<file path="src/rtl/wb_rr_arbiter_pkg.sv">
// Shared types and helpers for the Wishbone round-robin arbiter.
// Holds the FSM state encoding, default bus widths and the one-hot-to-index helper.
package wb_arb_pkg;

    typedef enum logic {
        ARB_IDLE  = 1'b0,
        ARB_GRANT = 1'b1
    } arb_state_t;

    localparam int WB_ADR_W = 32;
    localparam int WB_DAT_W = 32;

    // Supports up to 8 masters; callers zero-extend narrower grant vectors.
    function automatic logic [2:0] onehot_to_idx(input logic [7:0] oh);
        logic [2:0] idx;
        idx = 3'd0;
        for (int k = 0; k < 8; k++) begin
            idx = idx | (oh[k] ? 3'(k) : 3'd0);
        end
        return idx;
    endfunction

endpackage

</file>
<file path="src/rtl/wb_rr_arbiter_if.sv">
// Bundle of per-master request lines and the shared Wishbone slave port.
// The arbiter takes the slave view; the masters and the downstream slave take the master view.
interface wb_rr_arbiter_if
    import wb_arb_pkg::*;
#(
    parameter int NUM_MASTERS = 2,
    parameter int ADR_W       = WB_ADR_W,
    parameter int DAT_W       = WB_DAT_W
);
    logic [NUM_MASTERS-1:0]       i_m_cyc;
    logic [NUM_MASTERS-1:0]       i_m_stb;
    logic [NUM_MASTERS-1:0]       i_m_we;
    logic [NUM_MASTERS*ADR_W-1:0] i_m_adr;
    logic [NUM_MASTERS*DAT_W-1:0] i_m_dat;
    logic [DAT_W-1:0]             o_m_dat;
    logic [NUM_MASTERS-1:0]       o_m_ack;
    logic [NUM_MASTERS-1:0]       o_grant;
    logic                         o_wb_cyc;
    logic                         o_wb_stb;
    logic                         o_wb_we;
    logic [ADR_W-1:0]             o_wb_adr;
    logic [DAT_W-1:0]             o_wb_dat;
    logic [DAT_W-1:0]             i_wb_dat;
    logic                         i_wb_ack;

    modport slave (
        input  i_m_cyc, i_m_stb, i_m_we, i_m_adr, i_m_dat, i_wb_dat, i_wb_ack,
        output o_m_dat, o_m_ack, o_grant, o_wb_cyc, o_wb_stb, o_wb_we, o_wb_adr, o_wb_dat
    );

    modport master (
        output i_m_cyc, i_m_stb, i_m_we, i_m_adr, i_m_dat, i_wb_dat, i_wb_ack,
        input  o_m_dat, o_m_ack, o_grant, o_wb_cyc, o_wb_stb, o_wb_we, o_wb_adr, o_wb_dat
    );

endinterface

</file>
<file path="src/rtl/wb_rr_arbiter_rr_pick.sv">
// Combinational round-robin picker: scans requests starting just after the last
// granted index and returns the first requester as a one-hot vector.
module rr_pick #(
    parameter int N     = 2,
    parameter int IDX_W = (N > 1) ? $clog2(N) : 1
) (
    input  logic [N-1:0]     req_i,
    input  logic [IDX_W-1:0] last_i,
    output logic [N-1:0]     gnt_o,
    output logic             vld_o
);

    logic [N-1:0]   gnt_s;
    logic           found_s;
    logic [IDX_W:0] sum_s;
    logic [IDX_W:0] pos_s;
    logic           hit_s;

    // Walk last+1 .. last (mod N); the one extra index bit keeps the wrap exact.
    always_comb begin
        gnt_s   = '0;
        found_s = 1'b0;
        sum_s   = '0;
        pos_s   = '0;
        hit_s   = 1'b0;
        for (int i = 1; i <= N; i++) begin
            sum_s   = {1'b0, last_i} + (IDX_W+1)'(i);
            pos_s   = (sum_s >= (IDX_W+1)'(N)) ? (sum_s - (IDX_W+1)'(N)) : sum_s;
            hit_s   = ~found_s & req_i[pos_s[IDX_W-1:0]];
            gnt_s[pos_s[IDX_W-1:0]] = gnt_s[pos_s[IDX_W-1:0]] | hit_s;
            found_s = found_s | hit_s;
        end
    end

    assign gnt_o = gnt_s;
    assign vld_o = found_s;

endmodule

</file>
<file path="src/rtl/wb_rr_arbiter.sv">
// Round-robin arbiter granting whole Wishbone tenures on one shared slave port.
// Grant is registered; the granted master's request is muxed onto the bus combinationally.
module wb_rr_arbiter
    import wb_arb_pkg::*;
#(
    parameter int NUM_MASTERS = 2,
    parameter int ADR_W       = WB_ADR_W,
    parameter int DAT_W       = WB_DAT_W
) (
    input logic              clk,
    input logic              reset_n,
    wb_rr_arbiter_if.slave   bus
);

    localparam int IDX_W = (NUM_MASTERS > 1) ? $clog2(NUM_MASTERS) : 1;

    arb_state_t             state_q, state_d;
    logic [NUM_MASTERS-1:0] grant_q, grant_d;
    logic [IDX_W-1:0]       last_q,  last_d;

    logic [NUM_MASTERS-1:0] win_s;
    logic                   win_vld_s;
    logic [7:0]             grant_ext_s;
    logic [2:0]             gidx_full_s;
    logic [IDX_W-1:0]       gidx_s;
    logic                   gcyc_s;

    logic                   wb_cyc_s;
    logic                   wb_stb_s;
    logic                   wb_we_s;
    logic [ADR_W-1:0]       wb_adr_s;
    logic [DAT_W-1:0]       wb_dat_s;
    logic [NUM_MASTERS-1:0] m_ack_s;

    rr_pick #(
        .N     (NUM_MASTERS),
        .IDX_W (IDX_W)
    ) u_pick (
        .req_i  (bus.i_m_cyc),
        .last_i (last_q),
        .gnt_o  (win_s),
        .vld_o  (win_vld_s)
    );

    // Index and cyc of the current grant holder.
    always_comb begin
        grant_ext_s = 8'(grant_q);
        gidx_full_s = onehot_to_idx(grant_ext_s);
        gidx_s      = gidx_full_s[IDX_W-1:0];
        gcyc_s      = |(bus.i_m_cyc & grant_q);
    end

    // Tenure FSM: grant is only taken from IDLE, so tenures are always separated by an idle cycle.
    always_comb begin
        state_d = state_q;
        grant_d = grant_q;
        last_d  = last_q;
        case (state_q)
            ARB_IDLE: begin
                if (win_vld_s) begin
                    state_d = ARB_GRANT;
                    grant_d = win_s;
                end else begin
                    grant_d = '0;
                end
            end
            ARB_GRANT: begin
                if (!gcyc_s) begin
                    state_d = ARB_IDLE;
                    grant_d = '0;
                    last_d  = gidx_s;
                end else begin
                    grant_d = grant_q;
                end
            end
            default: begin
                state_d = ARB_IDLE;
                grant_d = '0;
            end
        endcase
    end

    // Arbitration state registers.
    always_ff @(posedge clk or negedge reset_n) begin
        if (!reset_n) begin
            state_q <= ARB_IDLE;
            grant_q <= '0;
            last_q  <= IDX_W'(NUM_MASTERS - 1);
        end else begin
            state_q <= state_d;
            grant_q <= grant_d;
            last_q  <= last_d;
        end
    end

    // AND-OR mux keyed by the one-hot grant so non-granted inputs (even X) never reach the bus.
    always_comb begin
        wb_cyc_s = 1'b0;
        wb_stb_s = 1'b0;
        wb_we_s  = 1'b0;
        wb_adr_s = '0;
        wb_dat_s = '0;
        m_ack_s  = '0;
        if (state_q == ARB_GRANT) begin
            for (int k = 0; k < NUM_MASTERS; k++) begin
                wb_adr_s = wb_adr_s | (bus.i_m_adr[k*ADR_W +: ADR_W] & {ADR_W{grant_q[k]}});
                wb_dat_s = wb_dat_s | (bus.i_m_dat[k*DAT_W +: DAT_W] & {DAT_W{grant_q[k]}});
            end
            wb_cyc_s = gcyc_s;
            wb_stb_s = |(bus.i_m_stb & bus.i_m_cyc & grant_q);
            wb_we_s  = |(bus.i_m_we & grant_q);
            m_ack_s  = grant_q & {NUM_MASTERS{bus.i_wb_ack & wb_stb_s}};
        end else begin
            m_ack_s  = '0;
        end
    end

    assign bus.o_wb_cyc = wb_cyc_s;
    assign bus.o_wb_stb = wb_stb_s;
    assign bus.o_wb_we  = wb_we_s;
    assign bus.o_wb_adr = wb_adr_s;
    assign bus.o_wb_dat = wb_dat_s;
    assign bus.o_m_ack  = m_ack_s;
    assign bus.o_m_dat  = bus.i_wb_dat;
    assign bus.o_grant  = grant_q;

endmodule

</file>
<file path="src/flat_wrapper.sv">
// flat-port wrapper written by rule: the top's interface ports become plain ports
module wb_rr_arbiter_flat import wb_arb_pkg::*;
#(
    parameter int NUM_MASTERS = 2,
    parameter int ADR_W       = WB_ADR_W,
    parameter int DAT_W       = WB_DAT_W
)
  (clk, reset_n, bus_i_m_cyc, bus_i_m_stb, bus_i_m_we, bus_i_m_adr, bus_i_m_dat, bus_i_wb_dat, bus_i_wb_ack, bus_o_m_dat, bus_o_m_ack, bus_o_grant, bus_o_wb_cyc, bus_o_wb_stb, bus_o_wb_we, bus_o_wb_adr, bus_o_wb_dat);
  wb_rr_arbiter_if #(.NUM_MASTERS(NUM_MASTERS), .ADR_W(ADR_W), .DAT_W(DAT_W)) bus_i ();
  input logic clk;
  input logic reset_n;
  input wire logic [$bits(bus_i.i_m_cyc)-1:0] bus_i_m_cyc;
  input wire logic [$bits(bus_i.i_m_stb)-1:0] bus_i_m_stb;
  input wire logic [$bits(bus_i.i_m_we)-1:0] bus_i_m_we;
  input wire logic [$bits(bus_i.i_m_adr)-1:0] bus_i_m_adr;
  input wire logic [$bits(bus_i.i_m_dat)-1:0] bus_i_m_dat;
  input wire logic [$bits(bus_i.i_wb_dat)-1:0] bus_i_wb_dat;
  input wire logic [$bits(bus_i.i_wb_ack)-1:0] bus_i_wb_ack;
  output wire logic [$bits(bus_i.o_m_dat)-1:0] bus_o_m_dat;
  output wire logic [$bits(bus_i.o_m_ack)-1:0] bus_o_m_ack;
  output wire logic [$bits(bus_i.o_grant)-1:0] bus_o_grant;
  output wire logic [$bits(bus_i.o_wb_cyc)-1:0] bus_o_wb_cyc;
  output wire logic [$bits(bus_i.o_wb_stb)-1:0] bus_o_wb_stb;
  output wire logic [$bits(bus_i.o_wb_we)-1:0] bus_o_wb_we;
  output wire logic [$bits(bus_i.o_wb_adr)-1:0] bus_o_wb_adr;
  output wire logic [$bits(bus_i.o_wb_dat)-1:0] bus_o_wb_dat;
  assign bus_i.i_m_cyc = bus_i_m_cyc;
  assign bus_i.i_m_stb = bus_i_m_stb;
  assign bus_i.i_m_we = bus_i_m_we;
  assign bus_i.i_m_adr = bus_i_m_adr;
  assign bus_i.i_m_dat = bus_i_m_dat;
  assign bus_i.i_wb_dat = bus_i_wb_dat;
  assign bus_i.i_wb_ack = bus_i_wb_ack;
  assign bus_o_m_dat = bus_i.o_m_dat;
  assign bus_o_m_ack = bus_i.o_m_ack;
  assign bus_o_grant = bus_i.o_grant;
  assign bus_o_wb_cyc = bus_i.o_wb_cyc;
  assign bus_o_wb_stb = bus_i.o_wb_stb;
  assign bus_o_wb_we = bus_i.o_wb_we;
  assign bus_o_wb_adr = bus_i.o_wb_adr;
  assign bus_o_wb_dat = bus_i.o_wb_dat;
  wb_rr_arbiter #(.NUM_MASTERS(NUM_MASTERS), .ADR_W(ADR_W), .DAT_W(DAT_W)) u_core (.clk(clk), .reset_n(reset_n), .bus(bus_i));
endmodule
</file>
<file path="config.mk">
export PLATFORM = ihp-sg13g2
export DESIGN_NAME = wb_rr_arbiter_flat
export DESIGN_NICKNAME = d
export VERILOG_FILES = /design/src/rtl/wb_rr_arbiter_pkg.sv /design/src/rtl/wb_rr_arbiter_if.sv /design/src/rtl/wb_rr_arbiter_rr_pick.sv /design/src/rtl/wb_rr_arbiter.sv /design/src/flat_wrapper.sv
export SDC_FILE = /design/constraint.sdc
export NUM_CORES = 1
export LEC_CHECK = 0
export ABC_AREA = 0
export ABC_CLOCK_PERIOD_IN_PS = 2250
export BUFFER_PORTS_ARGS = -buffer_cell sg13g2_buf_2
export CORE_ASPECT_RATIO = 1.4
export CORE_UTILIZATION = 30
export DETAILED_ROUTE_END_ITERATION = 10
export GPL_TIMING_DRIVEN = 0
export PLACE_DENSITY = 0.88
export SLEW_MARGIN = 30
export SYNTH_ARGS = -nofsm -noshare
export SYNTH_HDL_FRONTEND = slang
export SYNTH_HIERARCHICAL = 1
export SYNTH_SLANG_ARGS = --single-unit
</file>
<file path="constraint.sdc">
create_clock -name clk -period 2.25 [get_ports clk]
set_input_delay 0.45 -clock clk [delete_from_list [all_inputs] [get_ports clk]]
set_output_delay 0.45 -clock clk [all_outputs]
set_load 0.1 [all_outputs]
</file>
# [Word-level counts from Yosys, hierarchy flattened]
# Index checks and enable logic that the tools add are counted.
[classes] n_reduce_logical=6 magnitude_cmp=6 n_mux=27 n_addsub=4 bitwise_logic=20 n_eq_ne=1
[ops] cell="$and A32 B32 Y32" count=4
[ops] cell="$mux W32" count=2
[ops] cell="$or A32 B32 Y32" count=2
[ops] cell="$mux W1" count=17
[ops] cell="$and A2 B2 Y2" count=6
[ops] cell="$mux W2" count=3
[ops] cell="$reduce_or A2 Y1" count=3
[ops] cell="$ge A2 B2 Y1 const B" count=2
[ops] cell="$lt A1 B2 Y1 const B" count=2
[ops] cell="$pmux W2 S2" count=1
[ops] cell="$not A1 Y1" count=3
[ops] cell="$or A1 B1 Y1" count=3
[ops] cell="$add A1 B1 Y2 const B" count=1
[ops] cell="$add A1 B2 Y2 const B" count=1
[ops] cell="$and A1 B1 Y1" count=2
[ops] cell="$bwmux W2" count=1
[ops] cell="$demux W1 S1" count=2
[ops] cell="$ge A1 B1 Y1 const B" count=2
[ops] cell="$logic_and A1 B1 Y1" count=2
[ops] cell="$ne A2 B2 Y1 const B" count=1
[ops] cell="$pmux W1 S2" count=1
[ops] cell="$reduce_and A2 Y1" count=1
[ops] cell="$sub A1 B1 Y1 const B" count=2
[totals] inputBits=169 output_inout_bits=103 reg_bits=4

# [Logic depth before layout (Yosys ltp)]
# Gate-level depths: netlist of run 1.
[depth] depth_word=14 mapped_depth=6

# [Hierarchy]
# The synthesis of run 1 kept the hierarchy.
[modules_own_cells] mod="wb_rr_arbiter" cells_each=204 area_per_inst_um2=2075.0 instances=1
[modules_own_cells] mod="rr_pick" cells_each=5 area_per_inst_um2=41.7 instances=1

# [Least setup slack after synthesis of run 1]
# OpenSTA, ideal clock, no wires.
[synth_path] path_kind="register to output" from="reg u_core.grant_q[0] (netlist: u_core/bus.o_grant[0])" to="out bus_o_wb_cyc" arrival_time_ps=1340 path_buffers=0 setup_slack_ps=460 stages_incl_launch_ff=3 path_cell_list="dfrbpq_1 -> a22oi_1 -> nor2b_1"
[synth_between] elab_chain_len=3
[synth_lines] item="from (decl)" line="wb_rr_arbiter.sv:18" rtl="logic [NUM_MASTERS-1:0] grant_q, grant_d;"
[synth_lines] item="from (signal assigned)" line="wb_rr_arbiter.sv:91" rtl="grant_q <= grant_d;"
[synth_lines] item="$and A2 B2 Y2" line="wb_rr_arbiter.sv:50" rtl="gcyc_s = |(bus.i_m_cyc & grant_q);"
[synth_lines] item="$reduce_or A2 Y1" line="wb_rr_arbiter.sv:50"
[synth_lines] item="$mux W1" line="wb_rr_arbiter.sv:104" rtl="if (state_q == ARB_GRANT) begin"
[synth_lines] item="to (decl)" line="flat_wrapper.sv:22" rtl="output wire logic [$bits(bus_i.o_wb_cyc)-1:0] bus_o_wb_cyc;"
# No other way between the ends.

# [Worst setup path in the final report of run 1]
[layout_path] from="reg u_core.state_q" to="out bus_o_m_ack[1]"
[layout_between] elab_chain_len=1
[layout_lines] item="from (decl)" line="wb_rr_arbiter.sv:17" rtl="arb_state_t state_q, state_d;"
[layout_lines] item="from (signal assigned)" line="wb_rr_arbiter.sv:90" rtl="state_q <= state_d;"
[layout_lines] item="$mux W2" line="wb_rr_arbiter.sv:104"
[layout_lines] item="to (decl)" line="flat_wrapper.sv:20" rtl="output wire logic [$bits(bus_i.o_m_ack)-1:0] bus_o_m_ack;"
# No other way between the ends.

==> flow_summary_export.csv, run 1 <==
group,metric,value,unit
run_status,status,"completed",
final_layout,fin_nets,636,
final_layout,drive_gt1_frac,0.5548,
worst_setup_path,cp-end-kind,"primary output",
routing,drcViolationCount,0,
worst_setup_path,cpPeakStageDelay,0.24,ns
worst_setup_path,cp.depth,8,
worst_setup_path,critical_path_peak_fanout,8,
worst_setup_path,cp-startpoint,"u_core/state_q",
place,place_area,0.004389,sq mm
clock_tree,clock-sinks,4,
worst_setup_path,worst-path-buf-inv,6,
worst_setup_path,worst_path_max_delay_cell,"dfrbpq_1",
floorplan,die_y,134.4,um
grt,use_metal3,0.1515,
clock_tree,cts_buffers,3,
routing,num_vias,2210,
sta,fin_skew,0.001679,ns
floorplan,nWellTaps,0,
yosys,yosysUniqueCellTypes,17,
clock_tree,clkLatencyLatePin,0.15,ns
worst_setup_path,reg2regPathDepth,6,
sta,finalHoldViolCount,0,
grt,first_global_vias,2144,
pwr,power.leakage,179.1,nW
pwr,p_total,1.567,mW
routing,first_pass_iters,4,
sta,slew_violations,0,
grt,gr-total-overflow,0,
place,dp_cells,462,
worst_setup_path,cp_data_arrival_time,1.59,ns
grt,grt_use_metal4,0.002361,
final_layout,multi_input_area,948.9,sq um
yosys,yosysChipArea,0.002117,sq mm
clock_tree,holdBufCountCts,0,
pwr,seq_power_share,0.090,
pwr,switching_share,0.6645,
worst_setup_path,cp_cell_sequence,"and2_1, buf_8, buf_16, buf_1, buf_16, buf_1, and3_1, buf_2",
worst_setup_path,start_kind,"flip-flop",
routing,vias_per_cell,4.753,
pwr,p_int,525.7,uW
clock_tree,h-tree-depth,1,
sta,fmax,0.4912,GHz
clock_tree,cts_buffer_depth,2,
floorplan,die_area,0.01426,sq mm
sta,period_minus_slack,2.036,ns
final_layout,layout_commonest_cell,"buf_2",
place,dp_hpwl,11510,um
final_layout,diodes,0,
routing,drtIter0Drc,169,
pwr,peakVddDrop,0.003539,V
yosys,seq_area_frac_synth,0.09257,
final_layout,design_area,0.004433,sq mm
final_layout,mostFrequentLayoutCells,"buf_2 (245), inv_1 (67), a22oi_1 (66), buf_1 (46), buf_8 (6)",
routing,antenna_left,0,
pwr,pwr-share-comb,0.866,
routing,wl_metal2,7214,um
floorplan,ios,272,
routing,drt-total-wl,12470,um
grt,grt_most_used_layer,"Metal2",
clock_tree,root_buffer,"buf_4",
place,gp_congestion,0.6516,
worst_setup_path,cp-endpoint,"bus_o_m_ack[1]",
clock_tree,cts.clk_slew.worst_paths,0.03,ns
yosys,syn_avg_cell_area,10.14,sq um
sta,fin_crit_sh,0.9048,
place,io_buffers,239,
job,cap_violations,0,
worst_setup_path,timing.rr.end,"u_core/bus.o_grant[1]",
grt,grt_use_total,0.1097,
routing,wl_metal3,4957,um
pwr,pwr-share-clk,0.043,
yosys,ys_warn_count,5,
final_layout,areaGrowthSynthToFinish,109.2,%
yosys,syn-num-nets,378,
sta,setup_tns,0,ns
yosys,synth-seq-cells,4,
yosys,syn_area,0.002119,sq mm
yosys,syn_inst,209,
floorplan,fp.dieW,106.0,um
worst_setup_path,cp_top_family,"buffers and inverters",
sta,finalSetupViolCount,0,
floorplan,coreArea,0.006668,sq mm
sta,rsz0062_at_grt,"no",
sta,holdWs,0.3079,ns
worst_setup_path,rrSetupSlack,1.15,ns
worst_setup_path,reg2reg_from,"u_core/state_q",
sta,worstMarginPinSlew,0.2731,ns
worst_hold_path,hold_path.class,"flip-flop to flip-flop",
routing,wire_per_inst,26.83,um
final_layout,instances_no_fill,465,
grt,grt_max_degree,9,
final_layout,seq_area,196.0,sq um
grt,grt_pass1_wl,16700,um
sta,slew_headroom,0.8911,
grt,antenna_found_initial,0,
worst_setup_path,cp.required,1.80,ns
pwr,power-per-cell-area,353.6,mW/mm^2
clock_tree,cts_setup_buffers,0,
clock_tree,cts_resized,0,
pwr,p_sw,1.042,mW
grt,metal2_usage,0.3025,
clock_tree,cts_tree,"done",
final_layout,n_fill_cell,382,
floorplan,initial_utilization,0.3178,
floorplan,rows,25,
worst_setup_path,path_class,"flip-flop to primary output",
routing,metal4_length,301,um
sta,drv_fanout,0,
## worst min-delay path, delay by kind of cell, from the launching register on
kind | cells | cell delay (ns)
DFF | 1 | 0.18
AOI/OAI and AO/OA | 2 | 0.09
## flip-flops by register name, summed over array words and instances (netlist names)
| register | cells |
|---|---|
| u_core/last_q | 1 |
| u_core/state_q | 1 |
| u_core/bus.o_grant | 2 |
## cells by family (layout without fill, tap and decap cells)
family / Yosys count / count (layout) / synth area share
buffers and inverters: 115 / 371 / 0.4603
AOI/OAI and AO/OA: 71 / 71 / 0.3631
and+or+nand+nor: 19 / 19 / 0.08400
DFF: 4 / 4 / 0.09257
## area by class of cell
class                   instances  share of cell area
clock buffers                   3            0.009824
inverters                      67             0.08228
plain buffers                  48              0.1375
flip-flops and latches          4             0.04421
repair buffers                253              0.5121
multi-input cells              90              0.2141
## worst min-delay path by stage
stage	cells past startpoint	slack, ns	start	to
finish	2	0.31	u_core/last_q	u_core/last_q
global route	2	0.35	u_core/last_q	u_core/last_q
CTS	2	0.31	u_core/last_q	u_core/last_q
detailed placement	2	0.29	u_core/last_q	u_core/last_q
global placement	2	0.29	u_core/last_q	u_core/last_q
floorplan	2	0.27	u_core/last_q	u_core/last_q
## synth_stat cells
cell / instances / share of area
a22oi_1: 66 / 0.34
nand2b_1: 3 / 0.013
or2_1: 2 / 0.0086
buf_8: 6 / 0.067
inv_1: 67 / 0.17
and3_1: 2 / 0.012
a21oi_1: 1 / 0.0043
and2_1: 5 / 0.021
a21o_1: 2 / 0.012
nand2_1: 1 / 0.0034
buf_2: 6 / 0.026
buf_1: 32 / 0.11
o21ai_1: 2 / 0.0086
nor2b_1: 4 / 0.017
nand3_1: 2 / 0.0086
buf_16: 4 / 0.086
dfrbpq_1: 4 / 0.093
## metrics by stage
step                      utilization  setup slack [ns]
after floorplan                     -            0.4598
after global placement         0.6430            0.7532
after detailed placement       0.6582            0.3823
after CTS                      0.6648            0.2132
after global routing           0.6648            0.1094
final                          0.6648            0.2143
## per-layer routing
metal | share of wire | up-vias
Metal1 | - | 1176
Metal2 | 0.58 | 983
Metal3 | 0.40 | 51
Metal4 | 0.024 | 0
Metal5 | 0 | -
## power groups by stage
stage	Combinational (mW)	Sequential, mW	Clock [mW]
global route	1.41	0.145	0.0767
detailed placement	1.35	0.142	0
finish	1.36	0.141	0.0680
global placement	1.32	0.141	0
floorplan	1.02	0.163	0
CTS	1.36	0.141	0.0688
(Power assumes the default switching activity.)
==> run 2: changes to the inputs <==
--- a/config.mk
+++ b/config.mk
@@ -8,11 +8,13 @@
 export ABC_AREA = 0
 export ABC_CLOCK_PERIOD_IN_PS = 2250
 export BUFFER_PORTS_ARGS = -buffer_cell sg13g2_buf_2
+export CELL_PAD_IN_SITES_DETAIL_PLACEMENT = 1
+export CELL_PAD_IN_SITES_GLOBAL_PLACEMENT = 1
 export CORE_ASPECT_RATIO = 1.4
-export CORE_UTILIZATION = 30
+export CORE_UTILIZATION = 16
 export DETAILED_ROUTE_END_ITERATION = 10
 export GPL_TIMING_DRIVEN = 0
-export PLACE_DENSITY = 0.88
+export PLACE_DENSITY_LB_ADDON = 0.1
 export SLEW_MARGIN = 30
 export SYNTH_ARGS = -nofsm -noshare
 export SYNTH_HDL_FRONTEND = slang
==> run 2 against run 1 <==
Via count fell by 5.0%. Register-to-register slack got worse by 0.05 ns. Clock power fell by 1%. Sequential cell count did not move. Final cell count did not move. Sequential share of layout area did not move. Worst hold slack got worse by 0.0030 ns. Critical path type unchanged. Critical endpoint is now bus_o_wb_dat[6]. Highest routed layer unchanged.
==> flow_summary_export.csv, run 2 (synthesis results as in run 1) <==
group,metric,value,unit
floorplan,initial_utilization,0.1652,
run_status,status,"completed",
final_layout,largest_register_ffs,2,
routing,first_pass_iters,4,
clock_tree,h-tree-depth,1,
job,cap_violations,0,
final_layout,layout_commonest_cell,"buf_2",
routing,antenna_left,0,
worst_setup_path,critical_path_peak_fanout,8,
worst_setup_path,worst_path_max_delay_cell,"dfrbpq_1",
clock_tree,cts.clk_slew.worst_paths,0.03,ns
sta,period_minus_slack,2.069,ns
worst_setup_path,cpPeakStageDelay,0.24,ns
final_layout,fin_nets,636,
floorplan,fp.dieW,132.3,um
sta,drv_fanout,0,
final_layout,drive_gt1_frac,0.5548,
floorplan,rows,35,
floorplan,die_area,0.02264,sq mm
sta,finalHoldViolCount,0,
clock_tree,cts_buffers,3,
sta,rsz0062_at_grt,"no",
routing,metal4_length,102,um
floorplan,nWellTaps,0,
routing,drt-total-wl,13580,um
sta,fmax,0.4834,GHz
clock_tree,clkLatencyLatePin,0.15,ns
clock_tree,cts_setup_buffers,0,
sta,finalSetupViolCount,0,
clock_tree,root_buffer,"buf_4",
grt,gr-total-overflow,0,
floorplan,ios,272,
final_layout,fin_util,0.3455,
clock_tree,clock-sinks,4,
grt,grt_use_total,0.07448,
sta,fin_skew,0.00008399,ns
worst_setup_path,cp-end-kind,"primary output",
place,dp_hpwl,12620,um
final_layout,areaGrowthSynthToFinish,109.2,%
clock_tree,holdBufCountCts,0,
pwr,peakVddDrop,0.003683,V
floorplan,coreArea,0.01283,sq mm
place,io_buffers,239,
pwr,p_total,1.571,mW
pwr,power.leakage,507.9,nW
clock_tree,cts_buffer_depth,2,
final_layout,diodes,0,
grt,first_global_vias,2226,
grt,antenna_found_initial,0,
grt,grt_pass1_wl,18190,um
routing,drcViolationCount,0,
place,gp_congestion,0.5955,
routing,wl_metal3,5351,um
worst_hold_path,hold_path.class,"flip-flop to flip-flop",
worst_setup_path,cp.required,1.80,ns
worst_setup_path,cp_data_arrival_time,1.62,ns
pwr,power-per-cell-area,354.3,mW/mm^2
grt,grt_max_degree,9,
routing,vias_per_cell,4.516,
sta,setup_tns,0,ns
sta,fin_crit_sh,0.9194,
sta,worstMarginPinSlew,0.2825,ns
floorplan,die_y,171.2,um
routing,num_vias,2100,
final_layout,mostFrequentLayoutCells,"buf_2 (245), inv_1 (67), a22oi_1 (66), buf_1 (46), buf_8 (6)",
sta,slew_headroom,0.8873,
routing,drtIter0Drc,128,
clock_tree,cts_tree,"done",
sta,slew_violations,0,
worst_setup_path,cp_cell_sequence,"and2_1, buf_8, buf_16, buf_1, buf_8, buf_1, a22oi_1, inv_1, buf_2",
worst_setup_path,start_kind,"flip-flop",
worst_setup_path,path_class,"flip-flop to primary output",
routing,wl_metal2,8122,um
routing,wire_per_inst,29.20,um
clock_tree,cts_resized,0,
-- run 2: cell counts in the layout (fill, tap and decap cells not counted) --
Identical to the previous run, type by type.
-- run 2: final cells by class --
cell class              count  area (sq um)
fillers                  1072          8395
repair buffers            253          2270
multi-input cells          90         948.9
plain buffers              48         609.6
inverters                  67         364.7
flip-flops and latches      4         196.0
clock buffers               3         43.55
-- run 2: per-layer routing --
layer | part of all wire | GRT usage | vias to the layer above
Metal1 | - | - | 1172
Metal4 | 0.0075 | 0 | 0
Metal5 | 0 | 0 | -
Metal3 | 0.39 | 0.1015 | 19
Metal2 | 0.60 | 0.2111 | 909
-- run 2: power breakdown --
group / internal (mW) / switching [mW]
registers: 0.127 / 0.0169
logic: 0.351 / 1.01
clock network: 0.0483 / 0.0185
-- run 2: worst max-delay path, delay by kind of cell, from the launching register on --
kind,cells,cell delay (ns)
buffers and inverters,7,0.97
DFF,1,0.24
and+or+nand+nor,1,0.13
AOI/OAI and AO/OA,1,0.11
-- run 2: worst paths after layout --
| check | cells after the start | endpoint | startpoint | slack (ns) |
|---|---|---|---|---|
| setup reg to reg | 6 | u_core/bus.o_grant[0] | u_core/state_q | 1.10 |
| min in group asynchronous | 1 | u_core/bus.o_grant[0] | reset_n | 0.49 |
| max in group asynchronous | 1 | u_core/state_q | reset_n | 1.74 |
| hold reg to reg | 2 | u_core/last_q | u_core/last_q | 0.30 |
| hold / removal | 2 | u_core/last_q | u_core/last_q | 0.30 |
| setup / recovery | 9 | bus_o_wb_dat[6] | u_core/state_q | 0.18 |
-- run 2: through the flow --
step | instances | setup slack, ns | hold WS [ns] | area (sq um)
4_1_cts | 465 | 0.1434 | 0.3066 | 4433
6_report | 465 | 0.1813 | 0.3049 | 4433
3_5_place_dp | 462 | 0.3143 | 0.2989 | 4389
3_3_place_gp | 448 | 0.7621 | 0.3035 | 4287
2_1_floorplan | 209 | 0.4598 | 0.2699 | 2119
5_1_grt | 465 | 0.03938 | 0.3383 | 4433
==> run 3: changes to the inputs <==
--- a/config.mk
+++ b/config.mk
@@ -6,15 +6,16 @@
 export NUM_CORES = 1
 export LEC_CHECK = 0
 export ABC_AREA = 0
-export ABC_CLOCK_PERIOD_IN_PS = 2250
+export ABC_CLOCK_PERIOD_IN_PS = 2000
 export BUFFER_PORTS_ARGS = -buffer_cell sg13g2_buf_2
 export CELL_PAD_IN_SITES_DETAIL_PLACEMENT = 1
 export CELL_PAD_IN_SITES_GLOBAL_PLACEMENT = 1
 export CORE_ASPECT_RATIO = 1.4
-export CORE_UTILIZATION = 16
+export CORE_UTILIZATION = 15
 export DETAILED_ROUTE_END_ITERATION = 10
 export GPL_TIMING_DRIVEN = 0
 export PLACE_DENSITY_LB_ADDON = 0.1
+export SETUP_SLACK_MARGIN = 0.15
 export SLEW_MARGIN = 30
 export SYNTH_ARGS = -nofsm -noshare
 export SYNTH_HDL_FRONTEND = slang
==> constraint.sdc (replaced) <==
create_clock -name clk -period 2 [get_ports clk]
set_input_delay 0.4 -clock clk [delete_from_list [all_inputs] [get_ports clk]]
set_output_delay 0.4 -clock clk [all_outputs]
set_load 0.1 [all_outputs]
==> run 3 against run 2 <==
Critical path depth shrank 1. First-iteration DRC count shrank 41%. Utilization decreased by 0.74 points. Routed wire length is 1.1% lower. Worst setup slack better by 0.10 ns. Register-to-register slack got worse by 0.06 ns. Sequential cell count unchanged. Global-route usage shrank 0.44 points. Sequential share of layout area down 0.16 points. Clock skew about the same. Non-clock buffer count unchanged. Critical endpoint is now bus_o_m_ack[1]. Largest power group unchanged.
==> flow_summary_export.csv, run 3 (synthesis results as in run 1) <==
group,metric,value,unit
worst_setup_path,timing.rr.end,"u_core/bus.o_grant[1]",
final_layout,layout_commonest_cell,"buf_2",
sta,fin_crit_sh,0.8589,
clock_tree,root_buffer,"buf_4",
worst_setup_path,critical_path_peak_fanout,8,
floorplan,coreArea,0.01359,sq mm
worst_setup_path,cp_data_arrival_time,1.32,ns
place,gp_congestion,0.5758,
sta,rsz0062_at_grt,"no",
worst_hold_path,min_path_cells,2,
final_layout,seq_area,196.0,sq um
worst_setup_path,reg2regPathDepth,6,
sta,fin_skew,0.0001710,ns
final_layout,instances_no_fill,465,
clock_tree,cts_buffer_depth,2,
place,post-place-ws,0.1250,ns
floorplan,initial_utilization,0.1560,
worst_hold_path,min_from,"u_core/last_q",
final_layout,n_fill_cell,1140,
grt,grt_use_total,0.07011,
worst_setup_path,cp.required,1.60,ns
floorplan,nWellTaps,0,
worst_setup_path,worst_path_max_delay_cell,"dfrbpq_1",
run_status,status,"completed",
final_layout,largest_register_ffs,2,
worst_setup_path,rrSetupSlack,1.04,ns
final_layout,areaGrowthSynthToFinish,116.8,%
pwr,peakVddDrop,0.003407,V
worst_setup_path,cpPeakStageDelay,0.24,ns
final_layout,mostFrequentLayoutCells,"buf_2 (226), inv_1 (67), a22oi_1 (66), buf_1 (38), buf_4 (30)",
pwr,power.leakage,546.6,nW
routing,drtIter0Drc,76,
worst_hold_path,hold_path.class,"flip-flop to flip-flop",
place,dp_cells,462,
clock_tree,h-tree-depth,1,
routing,antenna_left,0,
sta,finalSetupViolCount,0,
clock_tree,cts_tree,"done",
job,cap_violations,0,
worst_setup_path,cp-end-kind,"primary output",
clock_tree,clkLatencyLatePin,0.15,ns
worst_setup_path,path_class,"flip-flop to primary output",
routing,num_vias,2084,
sta,setup_slack,0.2822,ns
sta,setup_tns,0,ns
final_layout,drive_gt1_frac,0.5720,
routing,drcViolationCount,0,
place,io_buffers,239,
worst_hold_path,min_to,"u_core/last_q",
sta,worstMarginPinSlew,0.2303,ns
worst_setup_path,cp_cell_sequence,"and2_1, buf_8, buf_16, buf_4, buf_16, buf_2, and3_1, buf_4",
worst_setup_path,reg2reg_from,"u_core/state_q",
place,dp_hpwl,12510,um
grt,first_global_vias,2266,
sta,slew_headroom,0.9081,
worst_setup_path,start_kind,"flip-flop",
floorplan,die_y,175.6,um
grt,grt_pass1_wl,18250,um
floorplan,fp.dieW,135.5,um
final_layout,fin_nets,636,
sta,fmax,0.5821,GHz
sta,period_minus_slack,1.718,ns
final_layout,diodes,0,
floorplan,rows,36,
sta,slew_violations,0,
routing,wire_per_inst,28.87,um
clock_tree,clock-sinks,4,
grt,gr-total-overflow,0,
routing,drt-total-wl,13420,um
pwr,power-per-cell-area,393.5,mW/mm^2
grt,grt_max_degree,9,
routing,first_pass_iters,4,
final_layout,multi_input_area,948.9,sq um
clock_tree,cts_buffers,3,
clock_tree,cts.clk_slew.worst_paths,0.03,ns
floorplan,ios,272,
sta,drv_fanout,0,
sta,finalHoldViolCount,0,
routing,vias_per_cell,4.482,
clock_tree,cts_setup_buffers,0,
floorplan,die_area,0.02379,sq mm
grt,antenna_found_initial,0,
-- run 3: changes by cell type in the layout (fill, tap and decap cells not counted) --
cell / previous run / this run
buf_1: 46 / 38
buf_2: 245 / 226
buf_4: 3 / 30
-- run 3: where the power goes --
part	internal, mW	switching, mW	total (mW)
registers	0.143	0.0184	0.161
clock network	0.0543	0.0198	0.0746
logic	0.435	1.14	1.57
total	0.632	1.18	1.81
-- run 3: worst max-delay path by stage --
| stage | startpoint | endpoint | slack (ns) | cells after the start |
|---|---|---|---|---|
| final | u_core/state_q | bus_o_m_ack[1] | 0.28 | 8 |
| after global routing | u_core/state_q | bus_o_wb_dat[9] | 0.15 | 9 |
| after CTS | u_core/state_q | bus_o_wb_dat[27] | 0.16 | 9 |
| after detailed placement | u_core/state_q | bus_o_wb_dat[10] | 0.13 | 9 |
| after global placement | bus_i_m_cyc[0] | bus_o_m_ack[1] | 0.61 | 5 |
| after floorplan | u_core/bus.o_grant[0] | bus_o_wb_cyc | 0.26 | 2 |
-- run 3: layer usage --
metal	GRT usage	share of wire	routed length (um)
Metal5	0	0	0
Metal4	0	0.013	171
Metal3	0.1053	0.44	5842
Metal2	0.1824	0.55	7410
-- run 3: final cells by class --
cell class / count / share of cell area
Timing Repair Buffer: 253 / 0.5292
Multi-Input combinational cell: 90 / 0.2066
Buffer: 48 / 0.1327
Inverter: 67 / 0.07938
Sequential cell: 4 / 0.04265
Clock buffer: 3 / 0.009479
-- run 3: metrics by stage --
step	util	total power, mW	hold slack, ns	instance area [sq um]
final	0.3381	1.808	0.2978	4594
after CTS	0.3352	1.807	0.2983	4554
after floorplan	-	1.330	0.2699	2119
after global routing	0.3381	1.888	0.3302	4594
after detailed placement	0.3231	1.698	0.2908	4389
after global placement	0.3156	1.669	0.2902	4287
-- run 3: worst max-delay path: cells and delay by family, from the launching register on --
kind / cells / cell delay [ns]
buf+inv: 6 / 0.63
simple gates: 2 / 0.28
flops: 1 / 0.24
-- run 3: repair_timing --
action,CTS,global route
gates resized for setup,25,10
endpoints found under the hold margin,0,0
endpoints found under the setup margin,25,25
hold buffers,0,0
